This run uses the ASAP7 PDK with modified .lib files. The gates' delay, capacitance and power values were changed, so the results differ from those of the original ASAP7. The other PDK files (.lef, .gds, wire RC) are unchanged.

`src/rtl/tlul_txn_tracker.sv`:
```
// -----------------------------------------------------------------------------
// tlul_txn_tracker
//   Passive TileLink-UL checker and transaction tracker for one A/D channel
//   pair. It keeps one table entry per source ID and checks the legality and
//   stability of A requests. It correlates D responses with the entries and
//   runs a watchdog over outstanding work. It never drives the bus.
//
// Parameters
//   SRC_W      source-ID width (table has 2**SRC_W entries)
//   ADDR_W     address width
//   BEAT_BYTES data-bus bytes (power of 2), equals mask width
//   TIMEOUT    cycles with work outstanding and no D fire before code 12 (>=2)
//
// Ports
//   clock, reset_n                 rising-edge clock, synchronous active-low reset
//   a_valid/a_ready, a_opcode, a_param, a_size, a_source, a_address, a_mask
//                                  observed A channel
//   d_valid/d_ready, d_opcode, d_param, d_size, d_source, d_denied
//                                  observed D channel
//   err_valid                      one-cycle pulse per cycle with an error
//   err_code                       lowest-numbered error of that cycle (0 if none)
//   err_sticky                     set on the first error, held until reset
//   inflight                       number of busy table entries
//
// Error codes
//   1 bad opcode, 2 a_param, 3 a_size, 4 misaligned, 5 mask, 6 source busy,
//   7 A changed while stalled, 8 D on idle source, 9 d_opcode, 10 d_size,
//   11 d_param, 12 watchdog.
//
// Optional build macro
//   TLUL_TXN_TRACKER_ASSERT_EN - adds simulation-only checks. They raise $error
//   on every err_valid and on X in a_valid/d_valid while out of reset. Leave
//   the macro undefined for synthesis. The outputs are the same either way.
// -----------------------------------------------------------------------------

// One tracking entry: busy flag plus the data needed to check the response.
module tlul_txn_entry (
   input  logic       clock,
   input  logic       reset_n,
   input  logic       alloc,
   input  logic       retire,
   input  logic       alloc_exp,
   input  logic [2:0] alloc_size,
   output logic       busy,
   output logic       exp_opcode,
   output logic [2:0] size
);
   always_ff @(posedge clock) begin
      if (!reset_n) begin
         busy       <= 1'b0;
         exp_opcode <= 1'b0;
         size       <= 3'd0;
      end else if (alloc) begin
         // alloc wins over retire: same-cycle retire and re-allocate
         busy       <= 1'b1;
         exp_opcode <= alloc_exp;
         size       <= alloc_size;
      end else if (retire) begin
         busy       <= 1'b0;
      end
   end
endmodule

module tlul_txn_tracker #(
   parameter int SRC_W      = 2,
   parameter int ADDR_W     = 30,
   parameter int BEAT_BYTES = 4,
   parameter int TIMEOUT    = 1024
) (
   input  logic                  clock,
   input  logic                  reset_n,
   input  logic                  a_valid,
   input  logic                  a_ready,
   input  logic [2:0]            a_opcode,
   input  logic [2:0]            a_param,
   input  logic [2:0]            a_size,
   input  logic [SRC_W-1:0]      a_source,
   input  logic [ADDR_W-1:0]     a_address,
   input  logic [BEAT_BYTES-1:0] a_mask,
   input  logic                  d_valid,
   input  logic                  d_ready,
   input  logic [2:0]            d_opcode,
   input  logic [1:0]            d_param,
   input  logic [2:0]            d_size,
   input  logic [SRC_W-1:0]      d_source,
   input  logic                  d_denied,
   output logic                  err_valid,
   output logic [3:0]            err_code,
   output logic                  err_sticky,
   output logic [SRC_W:0]        inflight
);
   localparam int NUM_SRC = 2**SRC_W;
   localparam int LG      = $clog2(BEAT_BYTES);
   localparam int WD_W    = $clog2(TIMEOUT + 1);

   localparam logic [2:0] OP_PUT_FULL    = 3'd0;
   localparam logic [2:0] OP_PUT_PARTIAL = 3'd1;
   localparam logic [2:0] OP_GET         = 3'd4;

   typedef struct packed {
      logic [2:0]            opcode;
      logic [2:0]            param;
      logic [2:0]            size;
      logic [SRC_W-1:0]      source;
      logic [ADDR_W-1:0]     address;
      logic [BEAT_BYTES-1:0] mask;
   } a_req_t;

   a_req_t                  a_req, hold_req;
   logic                    hold_vld;
   logic                    a_fire, d_fire;
   logic [NUM_SRC-1:0]      busy, alloc, retire, exp_op;
   logic [NUM_SRC-1:0][2:0] ent_size;
   logic [NUM_SRC-1:0]      busy_nxt;
   logic [SRC_W:0]          inflight_nxt;
   logic [WD_W-1:0]         wd;
   logic [15:0]             denied_cnt;

   logic                  op_bad, param_bad, size_bad, addr_bad, mask_bad;
   logic                  a_ok, src_busy, stab_bad;
   logic                  d_busy, d_op_bad, d_size_bad, d_param_bad, wd_expire;
   logic [3:0]            err_code_nxt;
   logic                  err_any;
   logic [BEAT_BYTES-1:0] lanes;
   int                    a_off, a_nbytes;

   assign a_fire = a_valid && a_ready;
   assign d_fire = d_valid && d_ready;
   assign a_req  = '{opcode: a_opcode, param: a_param, size: a_size,
                     source: a_source, address: a_address, mask: a_mask};

   genvar g;
   generate
      for (g = 0; g < NUM_SRC; g++) begin : g_ent
         tlul_txn_entry u_ent (
            .clock      (clock),
            .reset_n    (reset_n),
            .alloc      (alloc[g]),
            .retire     (retire[g]),
            .alloc_exp  (a_opcode == OP_GET),
            .alloc_size (a_size),
            .busy       (busy[g]),
            .exp_opcode (exp_op[g]),
            .size       (ent_size[g])
         );
      end
   endgenerate

   // ---- A request legality ----
   always_comb begin
      op_bad    = !(a_opcode inside {OP_PUT_FULL, OP_PUT_PARTIAL, OP_GET});
      param_bad = (a_param != 3'd0);
      size_bad  = (a_size > 3'(LG));
      addr_bad  = |(a_address & ((ADDR_W'(1) << a_size) - ADDR_W'(1)));
      // Lanes touched by the access. This is only meaningful when the size
      // and alignment checks pass; the lower codes win otherwise.
      a_off    = 32'(a_address & ADDR_W'(BEAT_BYTES - 1));
      a_nbytes = 1 << a_size;
      lanes    = '0;
      for (int b = 0; b < BEAT_BYTES; b++)
         lanes[b] = (b >= a_off) && (b < a_off + a_nbytes);
      if (a_opcode == OP_PUT_PARTIAL)
         mask_bad = (|(a_mask & ~lanes)) || (a_mask == '0);
      else
         mask_bad = (a_mask != lanes);
      a_ok = !(op_bad || param_bad || size_bad || addr_bad || mask_bad);
   end

   // ---- table control ----
   always_comb begin
      retire = '0;
      alloc  = '0;
      for (int i = 0; i < NUM_SRC; i++) begin
         retire[i] = d_fire && (d_source == SRC_W'(i)) && busy[i];
         alloc[i]  = a_fire && a_ok && (a_source == SRC_W'(i)) && (!busy[i] || retire[i]);
      end
      src_busy = busy[a_source] && !retire[a_source];
      busy_nxt = (busy & ~retire) | alloc;
      inflight_nxt = '0;
      for (int i = 0; i < NUM_SRC; i++)
         inflight_nxt = inflight_nxt + (SRC_W+1)'(busy_nxt[i]);
   end

   // ---- D response and protocol checks ----
   always_comb begin
      d_busy      = busy[d_source];
      d_op_bad    = (d_opcode != {2'b00, exp_op[d_source]});
      d_size_bad  = (d_size != ent_size[d_source]);
      d_param_bad = (d_param != 2'd0);
      stab_bad    = hold_vld && (!a_valid || (a_req != hold_req));
      wd_expire   = !d_fire && (inflight != '0) && (wd == WD_W'(TIMEOUT - 1));
   end

   // lowest code wins
   always_comb begin
      err_code_nxt = 4'd0;
      if      (a_fire && op_bad)      err_code_nxt = 4'd1;
      else if (a_fire && param_bad)   err_code_nxt = 4'd2;
      else if (a_fire && size_bad)    err_code_nxt = 4'd3;
      else if (a_fire && addr_bad)    err_code_nxt = 4'd4;
      else if (a_fire && mask_bad)    err_code_nxt = 4'd5;
      else if (a_fire && src_busy)    err_code_nxt = 4'd6;
      else if (stab_bad)              err_code_nxt = 4'd7;
      else if (d_fire && !d_busy)     err_code_nxt = 4'd8;
      else if (d_fire && d_op_bad)    err_code_nxt = 4'd9;
      else if (d_fire && d_size_bad)  err_code_nxt = 4'd10;
      else if (d_fire && d_param_bad) err_code_nxt = 4'd11;
      else if (wd_expire)             err_code_nxt = 4'd12;
      err_any = (err_code_nxt != 4'd0);
   end

   always_ff @(posedge clock) begin
      if (!reset_n) begin
         hold_vld   <= 1'b0;
         hold_req   <= '0;
         inflight   <= '0;
         wd         <= '0;
         denied_cnt <= '0;
         err_valid  <= 1'b0;
         err_code   <= 4'd0;
         err_sticky <= 1'b0;
      end else begin
         // a stalled request must be presented unchanged next cycle
         hold_vld <= a_valid && !a_ready;
         hold_req <= a_req;
         inflight <= inflight_nxt;
         if (d_fire || (inflight == '0) || wd_expire)
            wd <= '0;
         else
            wd <= wd + WD_W'(1);
         // denied responses are legal; the count is a debug observation point
         if (d_fire && d_denied)
            denied_cnt <= denied_cnt + 16'd1;
         err_valid  <= err_any;
         err_code   <= err_code_nxt;
         err_sticky <= err_sticky || err_any;
      end
   end

`ifdef TLUL_TXN_TRACKER_ASSERT_EN
   longint unsigned cyc;
   always @(posedge clock) begin
      if (!reset_n) cyc <= 0;
      else          cyc <= cyc + 1;
      assert (!err_valid)
         else $error("tlul_txn_tracker: err_code=%0d cycle=%0d", err_code, cyc);
      if (reset_n)
         assert (!$isunknown({a_valid, d_valid}))
            else $error("tlul_txn_tracker: X on a_valid/d_valid cycle=%0d", cyc);
   end
`endif

endmodule
```
`config.mk`:
```
export PLATFORM = asap7
export DESIGN_NAME = tlul_txn_tracker
export DESIGN_NICKNAME = d
export VERILOG_FILES = /design/src/rtl/tlul_txn_tracker.sv
export SDC_FILE = /design/constraint.sdc
export NUM_CORES = 1
export LEC_CHECK = 0
export BUFFER_PORTS_ARGS = -buffer_cell BUFx2_ASAP7_75t_R
export CAP_MARGIN = 5
export CELL_PAD_IN_SITES_DETAIL_PLACEMENT = 0
export CELL_PAD_IN_SITES_GLOBAL_PLACEMENT = 1
export CORE_ASPECT_RATIO = 0.7
export CORE_MARGIN = 0.5
export CORE_UTILIZATION = 46
export CORNER = TC
export CTS_BUF_LIST = BUFx4_ASAP7_75t_R BUFx8_ASAP7_75t_R BUFx16f_ASAP7_75t_R
export DETAILED_ROUTE_END_ITERATION = 8
export PLACE_DENSITY_LB_ADDON = 0.1
export SLEW_MARGIN = 20
export SYNTH_ARGS = -nofsm -noshare
export SYNTH_HDL_FRONTEND = slang
export SYNTH_SLANG_ARGS = --single-unit
export TC_NLDM_LIB_FILES = /design/modified/asap7sc7p5t_AO_RVT_TT_nldm_211120.lib /design/modified/asap7sc7p5t_INVBUF_RVT_TT_nldm_220122.lib /design/modified/asap7sc7p5t_OA_RVT_TT_nldm_211120.lib /design/modified/asap7sc7p5t_SIMPLE_RVT_TT_nldm_211120.lib /design/modified/asap7sc7p5t_SEQ_RVT_TT_nldm_220123.lib
```
`constraint.sdc`:
```
# times in ps, capacitances in fF
create_clock -name clock -period 390 [get_ports clock]
set_clock_uncertainty 20 [all_clocks]
set_input_delay 58.5 -clock clock [delete_from_list [all_inputs] [get_ports clock]]
set_output_delay 58.5 -clock clock [all_outputs]
set_load 10 [all_outputs]
```
`asap7_excerpts/config.mk`:
```
# Some lines of asap7/config.mk
# The design's config.mk overrides what is set with ?=.
export DONT_USE_CELLS          = *x1p*_ASAP7* *xp*_ASAP7*
export DONT_USE_CELLS          += SDF* ICG*
export IO_PLACER_H             ?= M4
export IO_PLACER_V             ?= M5
export PLACE_DENSITY ?= 0.60
export MIN_ROUTING_LAYER       ?= M2
export MIN_CLK_ROUTING_LAYER   ?= M4
export MAX_ROUTING_LAYER       ?= M7
```
`asap7_excerpts/tech.lef`:
```
# Some lines of asap7/lef/asap7_tech_1x_201209.lef
LAYER M2
  TYPE ROUTING ;
  DIRECTION HORIZONTAL ;
  WIDTH 0.018 ;
  PITCH 0.045 0.036 ;
END M2
LAYER M3
  TYPE ROUTING ;
  DIRECTION VERTICAL ;
  PITCH 0.036 ;
  WIDTH 0.018 ;
END M3
LAYER M4
  TYPE ROUTING ;
  DIRECTION HORIZONTAL ;
  PITCH 0.048 ;
  WIDTH 0.024 ;
END M4
LAYER M5
  TYPE ROUTING ;
  DIRECTION VERTICAL ;
  PITCH 0.048 ;
  WIDTH 0.024 ;
END M5
LAYER M6
  TYPE ROUTING ;
  DIRECTION HORIZONTAL ;
  PITCH 0.064 ;
  WIDTH 0.032 ;
END M6
LAYER M7
  TYPE ROUTING ;
  DIRECTION VERTICAL ;
  PITCH 0.064 ;
  WIDTH 0.032 ;
  TYPE ROUTING ;
  DIRECTION VERTICAL ;
END M7
# Some lines of asap7/lef/asap7sc7p5t_28_R_1x_220121a.lef
SITE asap7sc7p5t
  CLASS CORE ;
  SIZE 0.054 BY 0.270 ;
END asap7sc7p5t
```
`asap7_excerpts/setRC.tcl`:
```
# Some lines of asap7/setRC.tcl
# kohm/um and fF/um, for estimates until the routed wires are extracted.
set_layer_rc -layer M2 -resistance 4.62311E-02 -capacitance 1.84542E-01
set_layer_rc -layer M3 -resistance 3.63251E-02 -capacitance 1.53955E-01
set_layer_rc -layer M4 -resistance 2.03083E-02 -capacitance 1.89434E-01
set_layer_rc -layer M5 -resistance 1.93005E-02 -capacitance 1.71593E-01
set_layer_rc -layer M6 -resistance 1.18619E-02 -capacitance 1.76146E-01
set_layer_rc -layer M7 -resistance 1.25311E-02 -capacitance 1.47030E-01
set_wire_rc -signal -resistance 3.23151E-02 -capacitance 1.73323E-01
set_wire_rc -clock -resistance 5.13971E-02 -capacitance 1.44549E-01
```
`asap7_excerpts/modified/cells.lib`:
```
/* modified .lib: these are not the original PDK's values */
/* Excerpt of the modified library that the flow read. Cells: for some kinds of gate, the type with
   the most instances after synthesis of the first run. It also covers part of the worst setup path
   after synthesis of the first run. Some of that path's arcs have their delay table, with only the
   index points near the path's slews and loads. Of an arc's conditions, only those that set its
   delay on the path are kept. The other tables are samples, cut to their first index points. All
   files have the units and conditions of the first. Everything else is left out. */
/* /design/modified/asap7sc7p5t_AO_RVT_TT_nldm_211120.lib (modified) */
library (asap7sc7p5t_AO_RVT_TT_nldm_211120) {
  delay_model : table_lookup;
  capacitive_load_unit (1,ff);
  leakage_power_unit : "1pW";
  time_unit : "1ps";
  voltage_unit : "1V";
  nom_voltage : 0.7;
  lu_table_template (delay_template_7x7_x1) {
    variable_1 : input_net_transition;
    variable_2 : total_output_net_capacitance;
  }
  cell (AO21x1_ASAP7_75t_R) {
    area : 0.08748;
    leakage_power () {
      value : 86.1464;
    }
    pin (Y) {
      direction : output;
      function : "(A1 * A2) + (B)";
    }
    pin (A1) {
      direction : input;
      capacitance : 0.567145;
      rise_capacitance : 0.567145;
      fall_capacitance : 0.558429;
    }
    pin (A2) {
      direction : input;
      capacitance : 0.58142;
      rise_capacitance : 0.58142;
      fall_capacitance : 0.581002;
    }
    pin (B) {
      direction : input;
      capacitance : 0.582152;
      rise_capacitance : 0.5758;
      fall_capacitance : 0.582152;
    }
  }
  cell (AO32x1_ASAP7_75t_R) {
    area : 0.11664;
    pin (Y) {
      direction : output;
      function : "(A1 * A2 * A3) + (B1 * B2)";
      timing () {
        related_pin : "A3";
        timing_sense : positive_unate;
        timing_type : combinational;
        when : "(A1 * A2 * B1 * !B2)";
        cell_fall (delay_template_7x7_x1) {
          index_1 ("5, 10, 20");
          index_2 ("0.72, 1.44");
          values ( \
            "25.072, 27.9707", \
            "26.2535, 29.1418", \
            "28.493, 31.3884" \
          );
        }
      }
    }
    pin (A1) {
      direction : input;
      capacitance : 0.512447;
      rise_capacitance : 0.508481;
      fall_capacitance : 0.512447;
    }
    pin (A2) {
      direction : input;
      capacitance : 0.425209;
      rise_capacitance : 0.425209;
      fall_capacitance : 0.421446;
    }
    pin (A3) {
      direction : input;
      capacitance : 0.474634;
      rise_capacitance : 0.474634;
      fall_capacitance : 0.470272;
    }
    pin (B1) {
      direction : input;
      capacitance : 0.451912;
      rise_capacitance : 0.451912;
      fall_capacitance : 0.451898;
    }
    pin (B2) {
      direction : input;
      capacitance : 0.409156;
      rise_capacitance : 0.409156;
      fall_capacitance : 0.403383;
    }
  }
}
/* /design/modified/asap7sc7p5t_INVBUF_RVT_TT_nldm_220122.lib (modified) */
library (asap7sc7p5t_INVBUF_RVT_TT_nldm_211120) {
  lu_table_template (delay_template_7x7_x1) {
    variable_1 : input_net_transition;
    variable_2 : total_output_net_capacitance;
  }
  cell (BUFx2_ASAP7_75t_R) {
    area : 0.0729;
    leakage_power () {
      value : 121.419;
    }
    pin (Y) {
      direction : output;
      function : "A";
      timing () {
        related_pin : "A";
        timing_sense : positive_unate;
        timing_type : combinational;
        cell_fall (delay_template_7x7_x1) {
          index_1 ("5, 10");
          index_2 ("2.88, 5.76");
          values ( \
            "13.1258, 16.3361", \
            "14.1671, 17.3777" \
          );
        }
      }
    }
    pin (A) {
      direction : input;
      capacitance : 0.502222;
      rise_capacitance : 0.502222;
      fall_capacitance : 0.502176;
    }
  }
  cell (INVx1_ASAP7_75t_R) {
    area : 0.04374;
    leakage_power () {
      value : 24.0446;
    }
    pin (Y) {
      direction : output;
      function : "!A";
      timing () {
        related_pin : "A";
        timing_sense : negative_unate;
        timing_type : combinational;
        cell_rise (delay_template_7x7_x1) {
          index_1 ("20, 40");
          index_2 ("1.44, 2.88, 5.76");
          values ( \
            "10.8407, 15.0269, 23.0448", \
            "14.696, 20.0476, 28.3729" \
          );
        }
      }
    }
    pin (A) {
      direction : input;
      capacitance : 0.68812;
      rise_capacitance : 0.68812;
      fall_capacitance : 0.687808;
    }
  }
}
/* /design/modified/asap7sc7p5t_OA_RVT_TT_nldm_211120.lib (modified) */
library (asap7sc7p5t_OA_RVT_TT_nldm_211120) {
  lu_table_template (delay_template_7x7_x1) {
    variable_1 : input_net_transition;
    variable_2 : total_output_net_capacitance;
  }
  cell (OA211x2_ASAP7_75t_R) {
    area : 0.11664;
    leakage_power () {
      value : 134.679;
    }
    pin (Y) {
      direction : output;
      function : "(A1 * B * C) + (A2 * B * C)";
    }
    pin (A1) {
      direction : input;
      capacitance : 0.473449;
      rise_capacitance : 0.468629;
      fall_capacitance : 0.473449;
    }
    pin (A2) {
      direction : input;
      capacitance : 0.501401;
      rise_capacitance : 0.501151;
      fall_capacitance : 0.501401;
    }
    pin (B) {
      direction : input;
      capacitance : 0.381998;
      rise_capacitance : 0.381998;
      fall_capacitance : 0.375923;
    }
    pin (C) {
      direction : input;
      capacitance : 0.39232;
      rise_capacitance : 0.39232;
      fall_capacitance : 0.38398;
    }
  }
  cell (OA21x2_ASAP7_75t_R) {
    area : 0.10206;
    pin (Y) {
      direction : output;
      function : "(A1 * B) + (A2 * B)";
      timing () {
        related_pin : "A2";
        timing_sense : positive_unate;
        timing_type : combinational;
        cell_rise (delay_template_7x7_x1) {
          index_1 ("5, 10");
          index_2 ("1.44, 2.88, 5.76");
          values ( \
            "12.0883, 14.2552, 18.0093", \
            "12.9558, 15.1233, 18.8757" \
          );
        }
      }
    }
    pin (A1) {
      direction : input;
      capacitance : 0.538043;
      rise_capacitance : 0.530731;
      fall_capacitance : 0.538043;
    }
    pin (A2) {
      direction : input;
      capacitance : 0.567344;
      rise_capacitance : 0.566406;
      fall_capacitance : 0.567344;
    }
    pin (B) {
      direction : input;
      capacitance : 0.555474;
      rise_capacitance : 0.555474;
      fall_capacitance : 0.548158;
    }
  }
}
/* /design/modified/asap7sc7p5t_SIMPLE_RVT_TT_nldm_211120.lib (modified) */
library (asap7sc7p5t_SIMPLE_RVT_TT_nldm_211120) {
  lu_table_template (delay_template_7x7_x1) {
    variable_1 : input_net_transition;
    variable_2 : total_output_net_capacitance;
  }
  power_lut_template (power_template_7x7_x1) {
    variable_1 : input_transition_time;
    variable_2 : total_output_net_capacitance;
  }
  cell (AND2x2_ASAP7_75t_R) {
    area : 0.08748;
    leakage_power () {
      value : 116.833;
    }
    pin (Y) {
      direction : output;
      function : "(A * B)";
      internal_power () {
        related_pin : "B";
        rise_power (power_template_7x7_x1) {
          index_1 ("5, 10, 20");
          index_2 ("1.44, 2.88, 5.76");
          values ( \
            "0.166342, 0.173873, 0.181584", \
            "0.163129, 0.170577, 0.178465", \
            "0.157342, 0.161664, 0.168543" \
          );
        }
      }
    }
    pin (A) {
      direction : input;
      capacitance : 0.425327;
      rise_capacitance : 0.425327;
      fall_capacitance : 0.413691;
    }
    pin (B) {
      direction : input;
      capacitance : 0.463163;
      rise_capacitance : 0.462902;
      fall_capacitance : 0.463163;
    }
  }
  cell (AND3x1_ASAP7_75t_R) {
    area : 0.08748;
    pin (Y) {
      direction : output;
      function : "(A * B * C)";
      timing () {
        related_pin : "B";
        timing_sense : positive_unate;
        timing_type : combinational;
        cell_rise (delay_template_7x7_x1) {
          index_1 ("10, 20, 40");
          index_2 ("0.72, 1.44");
          values ( \
            "13.4961, 15.59", \
            "14.7627, 16.8446", \
            "16.9432, 19.0965" \
          );
        }
      }
    }
    pin (A) {
      direction : input;
      capacitance : 0.518984;
      rise_capacitance : 0.51841;
      fall_capacitance : 0.518984;
    }
    pin (B) {
      direction : input;
      capacitance : 0.486653;
      rise_capacitance : 0.486653;
      fall_capacitance : 0.476169;
    }
    pin (C) {
      direction : input;
      capacitance : 0.486015;
      rise_capacitance : 0.486015;
      fall_capacitance : 0.474564;
    }
  }
  cell (FAx1_ASAP7_75t_R) {
    area : 0.20412;
    leakage_power () {
      value : 167.629;
    }
    pin (CON) {
      direction : output;
      function : "(!A * !B) + (!A * !CI) + (!B * !CI)";
    }
    pin (SN) {
      direction : output;
      function : "(A * B * !CI) + (A * !B * CI) + (!A * B * CI) + (!A * !B * !CI)";
      timing () {
        related_pin : "CI";
        timing_sense : non_unate;
        timing_type : combinational;
        cell_fall (delay_template_7x7_x1) {
          index_1 ("5, 10, 20");
          index_2 ("1.44, 2.88");
          values ( \
            "27.2678, 41.8663", \
            "27.9817, 42.6619", \
            "29.5369, 44.4145" \
          );
        }
      }
    }
    pin (A) {
      direction : input;
      capacitance : 1.35195;
      rise_capacitance : 1.34923;
      fall_capacitance : 1.35195;
    }
    pin (B) {
      direction : input;
      capacitance : 1.47757;
      rise_capacitance : 1.47694;
      fall_capacitance : 1.47757;
    }
    pin (CI) {
      direction : input;
      capacitance : 1.1059;
      rise_capacitance : 1.1043;
      fall_capacitance : 1.1059;
    }
  }
  cell (NAND2x1_ASAP7_75t_R) {
    area : 0.08748;
    leakage_power () {
      value : 93.9726;
    }
    pin (Y) {
      direction : output;
      function : "(!A) + (!B)";
      timing () {
        related_pin : "B";
        timing_sense : negative_unate;
        timing_type : combinational;
        cell_rise (delay_template_7x7_x1) {
          index_1 ("5, 10, 20");
          index_2 ("1.44, 2.88");
          values ( \
            "9.18608, 13.8753", \
            "10.5349, 15.2338", \
            "13.4239, 18.1212" \
          );
        }
      }
    }
    pin (A) {
      direction : input;
      capacitance : 0.732735;
      rise_capacitance : 0.732735;
      fall_capacitance : 0.705939;
    }
    pin (B) {
      direction : input;
      capacitance : 0.732845;
      rise_capacitance : 0.731744;
      fall_capacitance : 0.732845;
    }
  }
  cell (NOR2x1_ASAP7_75t_R) {
    area : 0.08748;
    leakage_power () {
      value : 62.3677;
    }
    pin (Y) {
      direction : output;
      function : "(!A * !B)";
      timing () {
        related_pin : "A";
        timing_sense : negative_unate;
        timing_type : combinational;
        cell_rise (delay_template_7x7_x1) {
          index_1 ("5, 10");
          index_2 ("0.72, 1.44, 2.88");
          values ( \
            "8.45149, 11.0064, 16.0395", \
            "9.82071, 12.3957, 17.455" \
          );
        }
      }
    }
    pin (A) {
      direction : input;
      capacitance : 1.11151;
      rise_capacitance : 1.06975;
      fall_capacitance : 1.11151;
    }
    pin (B) {
      direction : input;
      capacitance : 1.12907;
      rise_capacitance : 1.12907;
      fall_capacitance : 1.12633;
    }
  }
  cell (OR3x1_ASAP7_75t_R) {
    area : 0.08748;
    leakage_power () {
      value : 67.1748;
    }
    pin (Y) {
      direction : output;
      function : "(A) + (B) + (C)";
      timing () {
        related_pin : "A";
        timing_sense : positive_unate;
        timing_type : combinational;
        cell_fall (delay_template_7x7_x1) {
          index_1 ("10, 20");
          index_2 ("0.72, 1.44, 2.88");
          values ( \
            "13.9285, 15.7983, 18.8772", \
            "15.4211, 17.2863, 20.3615" \
          );
        }
      }
    }
    pin (A) {
      direction : input;
      capacitance : 0.544188;
      rise_capacitance : 0.544188;
      fall_capacitance : 0.542259;
    }
    pin (B) {
      direction : input;
      capacitance : 0.508817;
      rise_capacitance : 0.498404;
      fall_capacitance : 0.508817;
    }
    pin (C) {
      direction : input;
      capacitance : 0.50908;
      rise_capacitance : 0.497695;
      fall_capacitance : 0.50908;
    }
  }
  cell (XNOR2x2_ASAP7_75t_R) {
    area : 0.16038;
    leakage_power () {
      value : 184.499;
    }
    pin (Y) {
      direction : output;
      function : "(A * B) + (!A * !B)";
      timing () {
        related_pin : "A";
        timing_sense : positive_unate;
        timing_type : combinational;
        when : "B";
        cell_rise (delay_template_7x7_x1) {
          index_1 ("5, 10, 20");
          index_2 ("1.44, 2.88");
          values ( \
            "15.4174, 18.0193", \
            "16.2303, 18.8319", \
            "17.8131, 20.4061" \
          );
        }
      }
      internal_power () {
        related_pin : "B";
        when : "!A";
        rise_power (power_template_7x7_x1) {
          index_1 ("5, 10, 20");
          index_2 ("1.44, 2.88");
          values ( \
            "0.53866, 0.547282", \
            "0.534305, 0.54257", \
            "0.527892, 0.536157" \
          );
        }
      }
    }
    pin (A) {
      direction : input;
      capacitance : 1.08937;
      rise_capacitance : 1.0846;
      fall_capacitance : 1.08937;
    }
    pin (B) {
      direction : input;
      capacitance : 1.05319;
      rise_capacitance : 1.05319;
      fall_capacitance : 0.936062;
    }
  }
}
/* /design/modified/asap7sc7p5t_SEQ_RVT_TT_nldm_220123.lib (modified) */
library (asap7sc7p5t_SEQ_RVT_TT_nldm_220123) {
  lu_table_template (delay_template_7x7) {
    variable_1 : input_net_transition;
    variable_2 : total_output_net_capacitance;
  }
  power_lut_template (passive_power_template_7x1) {
    variable_1 : input_transition_time;
  }
  cell (DFFHQNx1_ASAP7_75t_R) {
    area : 0.2916;
    leakage_power () {
      value : 117.166;
    }
    pin (QN) {
      direction : output;
      function : "IQN";
      timing () {
        related_pin : "CLK";
        timing_sense : non_unate;
        timing_type : rising_edge;
        cell_rise (delay_template_7x7) {
          index_1 ("5, 10");
          index_2 ("0.72, 1.44, 2.88");
          values ( \
            "37.5085, 41.4068, 47.7559", \
            "38.889, 42.7918, 49.1422" \
          );
        }
      }
    }
    pin (CLK) {
      direction : input;
      capacitance : 0.465241;
      rise_capacitance : 0.464978;
      fall_capacitance : 0.465241;
      internal_power () {
        when : "(!D * !QN)";
        fall_power (passive_power_template_7x1) {
          index_1 ("5, 10, 20");
          values ( \
            "0.728773, 0.724414, 0.716923" \
          );
        }
      }
    }
    pin (D) {
      direction : input;
      capacitance : 0.547646;
      rise_capacitance : 0.547646;
      fall_capacitance : 0.544592;
    }
    ff (IQN,IQNN) {
      clocked_on : "CLK";
      next_state : "!D";
    }
  }
}
```
The following results are with the modified .lib, not the original.
# Yosys cells after proc, flatten, opt, wreduce, memory -nomap -nowiden
# Index checks and enable logic that the tools add are counted.
# op_classes
add_sub_neg,6
order_cmp,11
n_eq_ne,13
n_shift,2
muxes,31
n_bitwise,7
reduce_logical,79
# ops
op,n
"< comparator 3 x 32 -> 1 bit, first input constant",2
two-way mux 4 bit,12
!= test 45 bit,1
logical AND 1 bit,38
adder 3 x 32 -> 32 bit,1
"< comparator 1 x 32 -> 1 bit, first input constant",1
"< comparator 2 x 32 -> 1 bit, first input constant",1
"<< shifter 1 x 3 -> 32 bit, first input constant",1
AND 30 bit,1
OR reduction 30 bit,1
"<< shifter 1 x 3 -> 30 bit, first input constant",1
"subtractor 30 x 1 -> 30 bit, second input constant",1
logical OR 1 bit,13
two-way mux 1 bit,13
"adder 11 x 1 -> 11 bit, second input constant",1
"== test 11 x 10 -> 1 bit, second input constant",1
logical NOT 1 bit,11
nonzero test 2 bit,5
nonzero test 3 bit,3
AND 4 bit,2
binary-select mux 1 bit (select 2 bit),4
"== test 2 bit, second input constant",4
inverter 4 bit,2
binary-select mux 3 bit (select 2 bit),1
22 further kinds,28
# word_totals
reg_bits,86
out_inout_bits,9
elab_cells,173

# Depth between registers and ports, before layout
# Gate-level depths: netlist of the first run.
# depth
ltp_word,18
mapped_depth,13
depth_no_buf,11

# By module
# From an unflattened synthesis of the first run, not the netlist that was laid out.
# unflattened
cells_unflattened,514
area_unflattened_um2,67.112
# by_module_without_submodules
module,instances,cells_each,area_each_um2,seq_area_each_um2
tlul_txn_tracker,1,414,54.631,19.246
tlul_txn_entry,4,25,3.120,1.458

# Worst setup path before layout of the first run
# Ideal clock, no wire load.
# synth_timing
path_kind,input port to flip-flop
from,input a_size[2]
to,register inflight[1]
setup_time_ps,9.0
arrival_ps,297.6
required_time_ps,361.0
path_slack_ps,63.5
path_stages,13
n_path_buf,2
path_cell_list,BUFx3 -> OR4x1 -> AO32x1 -> OR4x1 -> AO211x2 -> OR3x1 -> OR4x1 -> BUFx2 -> NAND2x1 -> FAx1 -> INVx1 -> AND3x1 -> OA21x2
# synth_via
elab_chain_len,18
elab_cells_between_ends,38
cone_classes,5 x add/sub; 5 x order compare; 1 x eq/ne; 2 x shift; 1 x mux; 4 x bitwise; 20 x reduce/logical
# synth_rtl
element,line,source
"start, declared",76,"input logic [2:0] a_size,"
<< shifter 1 x 3 -> 32 bit,158,a_nbytes = 1 << a_size;
adder 3 x 32 -> 32 bit,161,lanes[b] = (b >= a_off) && (b < a_off + a_nbytes);
< comparator 1 x 32 -> 1 bit (tied with other cells),161,
logical AND 1 bit,161,
inverter 4 bit,163,mask_bad = (|(a_mask & ~lanes)) || (a_mask == '0);
AND 4 bit,163,
OR reduction 4 bit,163,
logical OR 1 bit,163,
two-way mux 1 bit,162,if (a_opcode == OP_PUT_PARTIAL)
logical OR 1 bit *,166,a_ok = !(op_bad || param_bad || size_bad || addr_bad || mask_bad);
logical NOT 1 bit *,166,
logical AND 1 bit *,175,alloc[i] = a_fire && a_ok && (a_source == SRC_W'(i)) && (!busy[i] || retire[i]);
logical AND 1 bit (2 in series),175,
bitwise OR 4 bit *,178,busy_nxt = (busy & ~retire) | alloc;
adder 1 x 1 -> 2 bit,181,inflight_nxt = inflight_nxt + (SRC_W+1)'(busy_nxt[i]);
adder 2 x 1 -> 3 bit,181,
adder 3 x 1 -> 3 bit *,181,
"end signal, assigned",226,inflight <= inflight_nxt;
"end, declared",90,output logic [SRC_W:0] inflight
# Every way passes the cells marked *; elsewhere a longest branch is shown, timed or not.
# A chain may end at the register's enable or synchronous reset.

# Worst setup path in the final report of the first run
# layout_timing
from,input a_address[0]
to,register inflight[1]
# layout_via
elab_chain_len,17
elab_cells_between_ends,37
cone_classes,4 x add/sub; 8 x order compare; 1 x eq/ne; 1 x mux; 4 x bitwise; 19 x reduce/logical
# layout_rtl
element,line,source
"start, declared",78,"input logic [ADDR_W-1:0] a_address,"
adder 3 x 32 -> 32 bit,161,
< comparator 1 x 32 -> 1 bit (tied with other cells),161,
logical AND 1 bit,161,
inverter 4 bit,163,
AND 4 bit,163,
OR reduction 4 bit,163,
logical OR 1 bit,163,
two-way mux 1 bit,162,
logical OR 1 bit *,166,
logical NOT 1 bit *,166,
logical AND 1 bit *,175,
logical AND 1 bit (2 in series),175,
bitwise OR 4 bit *,178,
adder 1 x 1 -> 2 bit,181,
adder 2 x 1 -> 3 bit,181,
adder 3 x 1 -> 3 bit *,181,
# Marked as above.

# The excerpt's cells in the synthesized netlist of the first run
# synth_cell_usage
lib_cell,n,total_area_um2
DFFHQNx1,86,25.078
AND2x2,72,6.299
INVx1,41,1.793
NAND2x1,35,3.062
AO21x1,27,2.362
XNOR2x2,26,4.170
AND3x1,24,2.100
BUFx2,19,1.385
OA211x2,16,1.866
OR3x1,16,1.400
NOR2x1,14,1.225
AO32x1,5,0.583
OA21x2,5,0.510
FAx1,1,0.204
types not in the excerpt (21),95,11.985
total,482,64.021

# Cell delays on the worst setup path before layout of the first run
# Ideal clock, no wire load.
# synth_path_start
path_kind,input port to flip-flop
port_arrival_ps,58.5
# synth_arcs
lib_cell,arc,edges,input_transition_ps,fanout,load_cap_fF,arc_delay_ps
BUFx3,A -> Y,fall -> fall,0.0,8,6.19,13.1
OR4x1,C -> Y,fall -> fall,11.2,2,1.20,20.8
AO32x1,A3 -> Y,fall -> fall,9.1,1,0.50,25.2
OR4x1,C -> Y,fall -> fall,8.9,2,1.45,21.3
AO211x2,A2 -> Y,fall -> fall,10.0,4,2.24,22.8
OR3x1,A -> Y,fall -> fall,11.3,4,2.66,18.6
OR4x1,C -> Y,fall -> fall,12.8,1,0.50,18.9
BUFx2,A -> Y,fall -> fall,6.5,8,4.88,15.7
NAND2x1,B -> Y,fall -> rise,12.7,2,1.57,11.7
FAx1,CI -> SN,rise -> fall,16.5,2,1.78,32.5
INVx1,A -> Y,fall -> rise,23.8,3,2.09,13.6
AND3x1,B -> Y,rise -> rise,17.0,1,0.57,13.9
OA21x2,A2 -> Y,rise -> rise,6.7,1,0.55,11.0
# synth_capture
arrival_ps,297.6
required_time_ps,361.0
path_slack_ps,63.5

The following results are with the modified .lib, not the original.
==> impl_metrics.json, run 1 <==
{
  "syn_nets": 545,
  "ys_seq_area_share_pct": 39.2,
  "path_cells": "BUFx2 > AOI211x1 > AO21x1 > AO221x1 > AO211x2 > OR3x1 > OR4x1 > NAND2x1 > FAx1 > INVx1 > AND3x1 > OA21x2",
  "cts_resized": 0,
  "dieWidth_um": 15.1,
  "htree_levels": 3,
  "cp-end-kind": "flip-flop",
  "critical_path_required_ps": 398,
  "final_common_cell": "DFFHQNx1",
  "wl_per_cell_um": 1.90,
  "p_comb_share_pct": 15.3,
  "slowest_stage": "FAx1",
  "area_growth_pct": 11.1,
  "drive_gt1_share_pct": 40.7,
  "drv_slew": 0,
  "fmax_mhz": 3160,
  "syn-cell-area_um2": 64.0,
  "wirelength_um": 1180,
  "grt_usage_pct": 8.90,
  "cts_sinks": 86,
  "multi_input_area_um2": 35.2,
  "root_buffer": "BUFx4",
  "avgSynthCellArea_um2": 0.133,
  "clk_latency_ps": 38,
  "power_uw": 598,
  "drc_errors": 0,
  "yosysWarningCount": 1,
  "ant_nets": 0,
  "design.die.area_um2": 164,
  "cts.clk_slew.worst_paths_ps": 18,
  "io_pins": 71,
  "swShare_pct": 23.7,
  "p_leak_uw": 0.0412,
  "cellPowerDensity_nw_per_um2": 8410,
  "rows": 36,
  "intPower_uw": 456,
  "numCtsBuffers": 9,
  "synthCells": 482,
  "status": "completed",
  "cp_slowest_stage_delay_ps": 34,
  "relSlewSlack_pct": 39.1,
  "finalSetupViolCount": 0,
  "design_area_um2": 71.1,
  "gp_congestion": 0.576,
  "grt_pass1_wl_um": 1880,
  "cts_tree": "done",
  "crit_arrival_ps": 324,
  "coreArea_um2": 136,
  "hold_buffers": 0,
  "hpwl_um": 875,
  "fin_crit_sh_pct": 81.1,
  "layout.area.seq_um2": 25.1,
  "worst-path-max-fanout": 12,
  "grt_pass1_vias": 4120,
  "dr.first_iter.drc_count": 99,
  "diodes": 0,
  "crit_type": "in2reg",
  "grt_overflow": 0,
  "cp_top_family": "compound AO/OA/AOI/OAI gates",
  "die_y_um": 10.9,
  "peakVddDrop_mv": 2.09,
  "r2r-start": "hold_req[7]",
  "critPathLaunch": "a_address[0]",
  "seqPwrFrac_pct": 57.9,
  "grt_max_degree": 75,
  "finalHoldViolCount": 0,
  "post-route-min-period_ps": 316,
  "hold_class": "in2reg",
  "fillers": 711,
  "tns_ps": 0,
  "hp-start": "a_address[25]",
  "placed_area_um2": 69.4,
  "yosysUniqueCellTypes": 35,
  "vias_per_cell": 7.01,
  "mostFrequentLayoutCells": "DFFHQNx1 (86), AND2x2 (72), BUFx2 (69)",
  "post-cts-setup-buffer-count": 0,
  "drv_cap": 0,
  "initial_core_util_pct": 46.9,
  "p_clk_share_pct": 26.9,
  "cp_num_buf_inv": 2,
  "dr.pass1.iters": 3,
  "nNetsFinal": 603,
  "vias": 4328,
  "clockBufferDepth": 2,
  "p_switching_uw": 141,
  "io_buffer_count": 69,
  "rsz0062_at_grt": "no",
  "cp-start-kind": "input port",
  "worst_pin_slew_ps": 195,
  "ys_seq_elements": 86
}
power groups by stage:
stage          clock network [uW]  registers (uW)  logic (uW)
2_1_floorplan                   0             356        69.8
3_3_place_gp                    0             356        90.6
3_5_place_dp                    0             357        91.3
4_1_cts                       164             346        91.5
5_1_grt                       170             346        95.5
6_report                      161             346        91.2
path summary, 6_finish.rpt:
check             cells past startpoint  slack, ps                     end
hold reg to reg                       2         23  g_ent[3].u_ent.size[2]
setup reg to reg                      8        129              err_sticky
hold / removal                        2          9            hold_req[29]
setup / recovery                     12         74             inflight[1]
layer usage:
layer | global-route usage [%] | up-vias | wire (um) | share of wire, %
M1 | - | 1767 | - | -
M2 | 24.1 | 2309 | 567 | 48
M3 | 14.9 | 203 | 486 | 41
M4 | 2.73 | 49 | 89 | 7.6
M5 | 2.33 | 0 | 31 | 2.6
M6 | 0 | 0 | 0 | 0
M7 | 0 | - | 0 | 0
flip-flops by register name, summed over array words and instances, names as in the netlist:
register and flops:
err_valid 1, inflight 3, err_code 4, hold_req 45, g_ent.u_ent.exp_opcode 4, g_ent.u_ent.busy 4
err_sticky 1, wd 11, g_ent.u_ent.size 12, hold_vld 1
logic make-up after synthesis:
family / after synthesis / synth area share [%]
DFF: 86 / 39.2
AOI/OAI and AO/OA: 88 / 16.3
and+or+nand+nor: 213 / 31.0
xor gates and xnor gates: 29 / 7.31
adders and majority gates: 1 / 0.319
buffers and inverters: 65 / 5.88
cell type report:
class,instances,share of cell area [%]
Clock inverter,4,0.451
Sequential cell,86,35.3
Multi-Input combinational cell,331,49.5
Inverter,41,2.52
Timing Repair Buffer,71,7.32
Clock buffer,12,2.03
Tap cell,72,2.95
cells in the mapped netlist:
library cell	n	area, um^2
BUFx6f	2	0.292
OAI21x1	5	0.583
DFFHQNx1	86	25.1
OA31x2	1	0.219
INVx1	41	1.79
AND5x1	1	0.117
AO31x2	1	0.233
NAND2x1	35	3.06
AO221x1	6	0.875
AND2x2	72	6.30
AOI211x1	2	0.350
AO22x1	5	0.656
AO211x2	3	0.700
AO21x1	27	2.36
OR2x2	10	0.875
OR5x1	12	1.40
NOR2x1	14	1.22
OAI22x1	4	0.583
OA21x2	5	0.510
OR4x1	15	1.53
NOR3x1	2	0.321
BUFx3	2	0.175
XOR2x2	1	0.160
BUFx2	19	1.39
OR3x1	16	1.40
FAx1	1	0.204
AND3x1	24	2.10
NAND3x1	5	0.802
AOI21x1	8	0.933
XNOR2x2	26	4.17
AO32x1	5	0.583
OA211x2	16	1.87
AND4x1	7	0.714
BUFx4f	1	0.117
XNOR2x1	2	0.350
metrics by stage:
step | cells | util (%) | hold slack, ps | worst slack (ps)
6_report | 617 | 52.1 | 8.54 | 73.8
3_3_place_gp | 601 | 50.8 | 22.4 | 37.1
3_5_place_dp | 601 | 50.8 | 22.1 | 34.0
2_1_floorplan | 482 | - | 21.2 | 63.5
4_1_cts | 617 | 52.1 | 7.95 | 75.4
5_1_grt | 617 | 52.1 | 5.88 | 65.5
(Power assumes the default switching activity.)
==> run 2, diff against run 1 <==
==> constraint.sdc (replaced) <==
# times in ps, capacitances in fF
create_clock -name clock -period 320 [get_ports clock]
set_clock_uncertainty 20 [all_clocks]
set_input_delay 48 -clock clock [delete_from_list [all_inputs] [get_ports clock]]
set_output_delay 48 -clock clock [all_outputs]
set_load 10 [all_outputs]
The following results are with the modified .lib, not the original.
==> impl_metrics.json, run 2 (synthesis results as in run 1) <==
{
  "vias": 4475,
  "tns_ps": 0,
  "rows": 36,
  "cts.clk_slew.worst_paths_ps": 16,
  "routed-wl-m3_um": 518,
  "wl_per_cell_um": 1.85,
  "fin_crit_sh_pct": 88.6,
  "top_register": "hold_req",
  "crit_type": "in2reg",
  "grt_usage_pct": 9.34,
  "peakVddDrop_mv": 2.56,
  "rsz0062_at_grt": "no",
  "diodes": 0,
  "largest_reg_flops": 45,
  "coreArea_um2": 136,
  "wirelength_um": 1220,
  "drv_slew": 0,
  "routed.top_layer": "M5",
  "wl_m2_um": 576,
  "worst_pin_slew_ps": 70.7,
  "cts_resized": 0,
  "cp_num_buf_inv": 3,
  "post-cts-setup-buffer-count": 0,
  "clockBufferDepth": 2,
  "grt_max_degree": 46,
  "die_y_um": 10.9,
  "placed_cells": 610,
  "cts_sinks": 86,
  "hp-start": "a_mask[1]",
  "relSlewSlack_pct": 77.9,
  "grt_pass1_wl_um": 1970,
  "hpwl_um": 916,
  "hold_buffers": 33,
  "root_buffer": "BUFx4",
  "drv_cap": 0,
  "gp_congestion": 0.554,
  "area_growth_pct": 15.8,
  "biggestRegsByFlops": "hold_req: 45 flops, g_ent.u_ent.size: 12 flops, wd: 11 flops",
  "grt_pass1_vias": 4282,
  "dr.first_iter.drc_count": 97,
  "io_buffer_count": 69,
  "cp-end-kind": "flip-flop",
  "nNetsFinal": 647,
  "cellPowerDensity_nw_per_um2": 9620,
  "clk_latency_ps": 38,
  "post-route-min-period_ps": 283,
  "worst_r2r_path_depth": 8,
  "initial_core_util_pct": 46.9,
  "slowest_stage": "FAx1",
  "cp_slowest_stage_delay_ps": 30,
  "worst_hold_slack_ps": 2.77,
  "dr.pass1.iters": 4,
  "min_path_cells": 2,
  "final_common_cell": "BUFx2",
  "holdPathEnd": "hold_req[1]",
  "mostFrequentLayoutCells": "BUFx2 (104), DFFHQNx1 (86), AND2x2 (72)",
  "cts_tree": "done",
  "critical_path_required_ps": 328,
  "reg2reg_to": "err_sticky",
  "drive_gt1_share_pct": 45.1,
  "worst-path-max-fanout": 4,
  "m4_length_um": 95,
  "numCtsBuffers": 9,
  "power_uw": 713,
  "crit_arrival_ps": 292,
  "finalSetupViolCount": 0,
  "final_cells": 660,
  "design.die.area_um2": 164,
  "status": "completed",
  "io_pins": 71,
  "fmax_mhz": 3530,
  "dieWidth_um": 15.1,
  "p_leak_uw": 0.0440,
  "r2r_slack_ps": 57,
  "path_cells": "BUFx2 > BUFx2 > AO21x1 > AO221x1 > AO22x1 > AO211x2 > OR3x1 > NOR2x1 > AO21x1 > FAx1 > BUFx3 > XNOR2x2 > AND2x2",
  "vias_per_cell": 6.78,
  "r2r-start": "hold_req[7]",
  "fin_util_pct": 54.3,
  "cp_top_family": "compound AO/OA/AOI/OAI gates",
  "finalHoldViolCount": 0,
  "htree_levels": 3,
  "fillers": 731,
  "cp-start-kind": "input port",
  "ant_nets": 0,
  "hold_class": "in2reg",
  "grt_overflow": 0,
  "drc_errors": 0
}
==> run 2: cell count changes in the layout (fill, tap and decap cells not counted), sizes merged <==
cell and delta:
INV +1, BUF +42
==> run 2: how the worst max path moves through the flow <==
stage                       startpoint          end  slack, ps  depth (start not counted)
final                     a_address[4]  inflight[0]         37                         13
after global routing      a_address[4]  inflight[1]         30                         13
after CTS                 a_address[4]  inflight[0]         39                         13
after detailed placement  a_address[0]  inflight[1]          2                         12
after global placement    a_address[0]  inflight[0]          7                         12
after floorplan              a_size[2]  inflight[1]          4                         13
==> run 2: worst reg2reg max path, delay by kind of cell (launching register included) <==
family / cells / stage delay [ps]
DFF: 1 / 45
and+or+nand+nor: 3 / 65
AOI/OAI and AO/OA: 5 / 130
==> run 2: layer usage <==
metal,track usage (%),up-vias
M1,-,1854
M2,24.5,2365
M3,16.2,208
M4,3.16,48
M5,2.23,0
M6,0,0
M7,0,-
==> run 2: through the flow <==
| step | instance area (um^2) | worst slack (ps) |
|---|---|---|
| 6_report | 74.1 | 36.5 |
| 5_1_grt | 74.1 | 30.5 |
| 4_1_cts | 74.0 | 38.7 |
| 3_5_place_dp | 70.1 | 1.52 |
| 3_3_place_gp | 70.1 | 6.84 |
| 2_1_floorplan | 64.0 | 3.98 |
==> run 2: area by class of cell <==
| type | count | area (um^2) | share of cell area, % |
|---|---|---|---|
| clock inverter | 5 | 0.408 | 0.551 |
| multi-input combinational | 331 | 35.2 | 47.5 |
| timing repair buffer | 115 | 8.54 | 11.5 |
| tap | 72 | 2.10 | 2.83 |
| clock buffer | 10 | 1.02 | 1.38 |
| inverter | 41 | 1.79 | 2.42 |
| sequential | 86 | 25.1 | 33.8 |
==> run 2: report_power, final <==
group	switching, uW	internal [uW]	total, uW
clock network	112	59.7	172
logic	56.4	62.8	119
registers	5.63	416	422
total	174	539	713
==> run 3, diff against run 2 <==
--- a/config.mk
+++ b/config.mk
@@ -5,16 +5,18 @@
 export SDC_FILE = /design/constraint.sdc
 export NUM_CORES = 1
 export LEC_CHECK = 0
+export ABC_CLOCK_PERIOD_IN_PS = 320
 export BUFFER_PORTS_ARGS = -buffer_cell BUFx2_ASAP7_75t_R
 export CAP_MARGIN = 5
 export CELL_PAD_IN_SITES_DETAIL_PLACEMENT = 0
 export CELL_PAD_IN_SITES_GLOBAL_PLACEMENT = 1
-export CORE_ASPECT_RATIO = 0.7
+export CORE_ASPECT_RATIO = 1.75
 export CORE_MARGIN = 0.5
 export CORE_UTILIZATION = 46
 export CORNER = TC
 export CTS_BUF_LIST = BUFx4_ASAP7_75t_R BUFx8_ASAP7_75t_R BUFx16f_ASAP7_75t_R
 export DETAILED_ROUTE_END_ITERATION = 8
+export HOLD_SLACK_MARGIN = 15.0
 export PLACE_DENSITY_LB_ADDON = 0.1
 export SLEW_MARGIN = 20
 export SYNTH_ARGS = -nofsm -noshare
The following results are with the modified .lib, not the original.
==> impl_metrics.json, run 3 (synthesis results as in run 1) <==
{
  "r2r-start": "hold_req[7]",
  "io_buffer_count": 69,
  "io_pins": 71,
  "area_growth_pct": 25.6,
  "die_y_um": 16.6,
  "path_cells": "BUFx2 > BUFx2 > OR4x1 > AO32x1 > OR4x1 > AO211x2 > OR3x1 > NOR2x1 > AO21x1 > FAx1 > BUFx3 > XNOR2x2 > AND2x2",
  "drc_errors": 0,
  "rows": 57,
  "top_register": "hold_req",
  "hpwl_um": 938,
  "cts_sinks": 86,
  "cp-end-kind": "flip-flop",
  "grt_pass1_wl_um": 2040,
  "worst-path-max-fanout": 8,
  "placed_cells": 654,
  "drive_gt1_share_pct": 49.8,
  "diodes": 0,
  "mostFrequentLayoutCells": "BUFx2 (157), DFFHQNx1 (86), AND2x2 (72)",
  "critical_path_required_ps": 328,
  "cts.clk_slew.worst_paths_ps": 18,
  "gp_congestion": 0.536,
  "clk_latency_ps": 39,
  "dieWidth_um": 9.92,
  "grt_max_degree": 40,
  "status": "completed",
  "grt_overflow": 0,
  "crit_type": "in2reg",
  "wl_per_cell_um": 1.64,
  "drv_cap": 0,
  "rsz0062_at_grt": "no",
  "grt_usage_pct": 9.72,
  "finalHoldViolCount": 0,
  "largest_reg_flops": 45,
  "critPathLaunch": "a_size[0]",
  "dr.first_iter.drc_count": 58,
  "cp_slowest_stage_delay_ps": 33,
  "relSlewSlack_pct": 76.3,
  "drv_slew": 0,
  "cellPowerDensity_nw_per_um2": 9880,
  "nNetsFinal": 702,
  "hold_class": "in2reg",
  "fmax_mhz": 3480,
  "hp-start": "a_address[19]",
  "cp-start-kind": "input port",
  "root_buffer": "BUFx4",
  "grt_pass1_vias": 4700,
  "clockBufferDepth": 2,
  "biggestRegsByFlops": "hold_req: 45 flops, g_ent.u_ent.size: 12 flops, wd: 11 flops",
  "dr.pass1.iters": 4,
  "numCtsBuffers": 9,
  "initial_core_util_pct": 47.0,
  "fillers": 753,
  "crit_arrival_ps": 295,
  "worst_pin_slew_ps": 75.9,
  "fin_crit_sh_pct": 89.7,
  "wirelength_um": 1240,
  "p_leak_uw": 0.0491,
  "post-cts-setup-buffer-count": 0,
  "peakVddDrop_mv": 2.97,
  "final_common_cell": "BUFx2",
  "finalSetupViolCount": 0,
  "final_cells": 758,
  "htree_levels": 3,
  "tns_ps": 0,
  "post-route-min-period_ps": 287,
  "slowest_stage": "FAx1",
  "vias": 4622,
  "vias_per_cell": 6.10,
  "ant_nets": 0,
  "design.die.area_um2": 165,
  "cts_tree": "done",
  "coreArea_um2": 136
}
## run 3: changes by cell type in the layout (fill, tap and decap cells not counted), sizes merged
cell,delta
BUF,+60
INV,-4
## run 3: final timing paths
check,slack (ps),cells past startpoint,to
worst max-delay path,33,13,inflight[0]
worst min-delay path,17,4,hold_req[23]
worst max register to register,64,8,err_sticky
worst min register to register,23,2,g_ent[3].u_ent.size[2]
## run 3: routing by layer
layer,up-vias,global-route usage [%],wire [um]
M1,1966,-,-
M7,-,0,0
M2,2471,17.4,424
M5,0,2.17,23
M4,41,2.43,49
M3,144,24.2,744
M6,0,0,0
## run 3: final cells by class
class	count	area (um^2)	share of cell area, %
clock buffers	15	2.33	2.90
clock inverters	1	0.0875	0.109
inverters	41	1.79	2.23
multi-input cells	331	35.2	43.8
flip-flops and latches	86	25.1	31.2
well taps	114	3.32	4.14
repair buffers	170	12.6	15.7
## run 3: critical path: cells and delay by family
| family | cells | cell delay [ps] |
|---|---|---|
| compound gates | 3 | 68 |
| xor+xnor | 1 | 19 |
| simple gates | 5 | 85 |
| buf+inv | 3 | 40 |
| fa+ha+maj | 1 | 33 |
## run 3: through the flow
stage | hold WS, ps | worst slack (ps) | power (uW) | util (%) | instance area, um^2
after floorplan | 21.2 | 3.98 | 519 | - | 64.0
after global placement | 22.3 | 1.48 | 547 | 52.5 | 71.5
after detailed placement | 23.0 | 0.539 | 548 | 52.5 | 71.5
after CTS | 16.2 | 33.2 | 798 | 58.9 | 80.3
after global routing | 15.0 | 26.2 | 811 | 59.0 | 80.4
final | 16.9 | 32.8 | 794 | 59.0 | 80.4
## run 3: report_power, final
part	internal, uW	switching [uW]	total, uW
logic	71.0	58.5	130
clock network	134	109	243
registers	416	5.63	422
## run 3: what timing repair did
action | 4_1_cts | 5_1_grt
resized for setup | 0 | 0
endpoints found under the hold margin | 43 | 1
hold buffers | 87 | 1
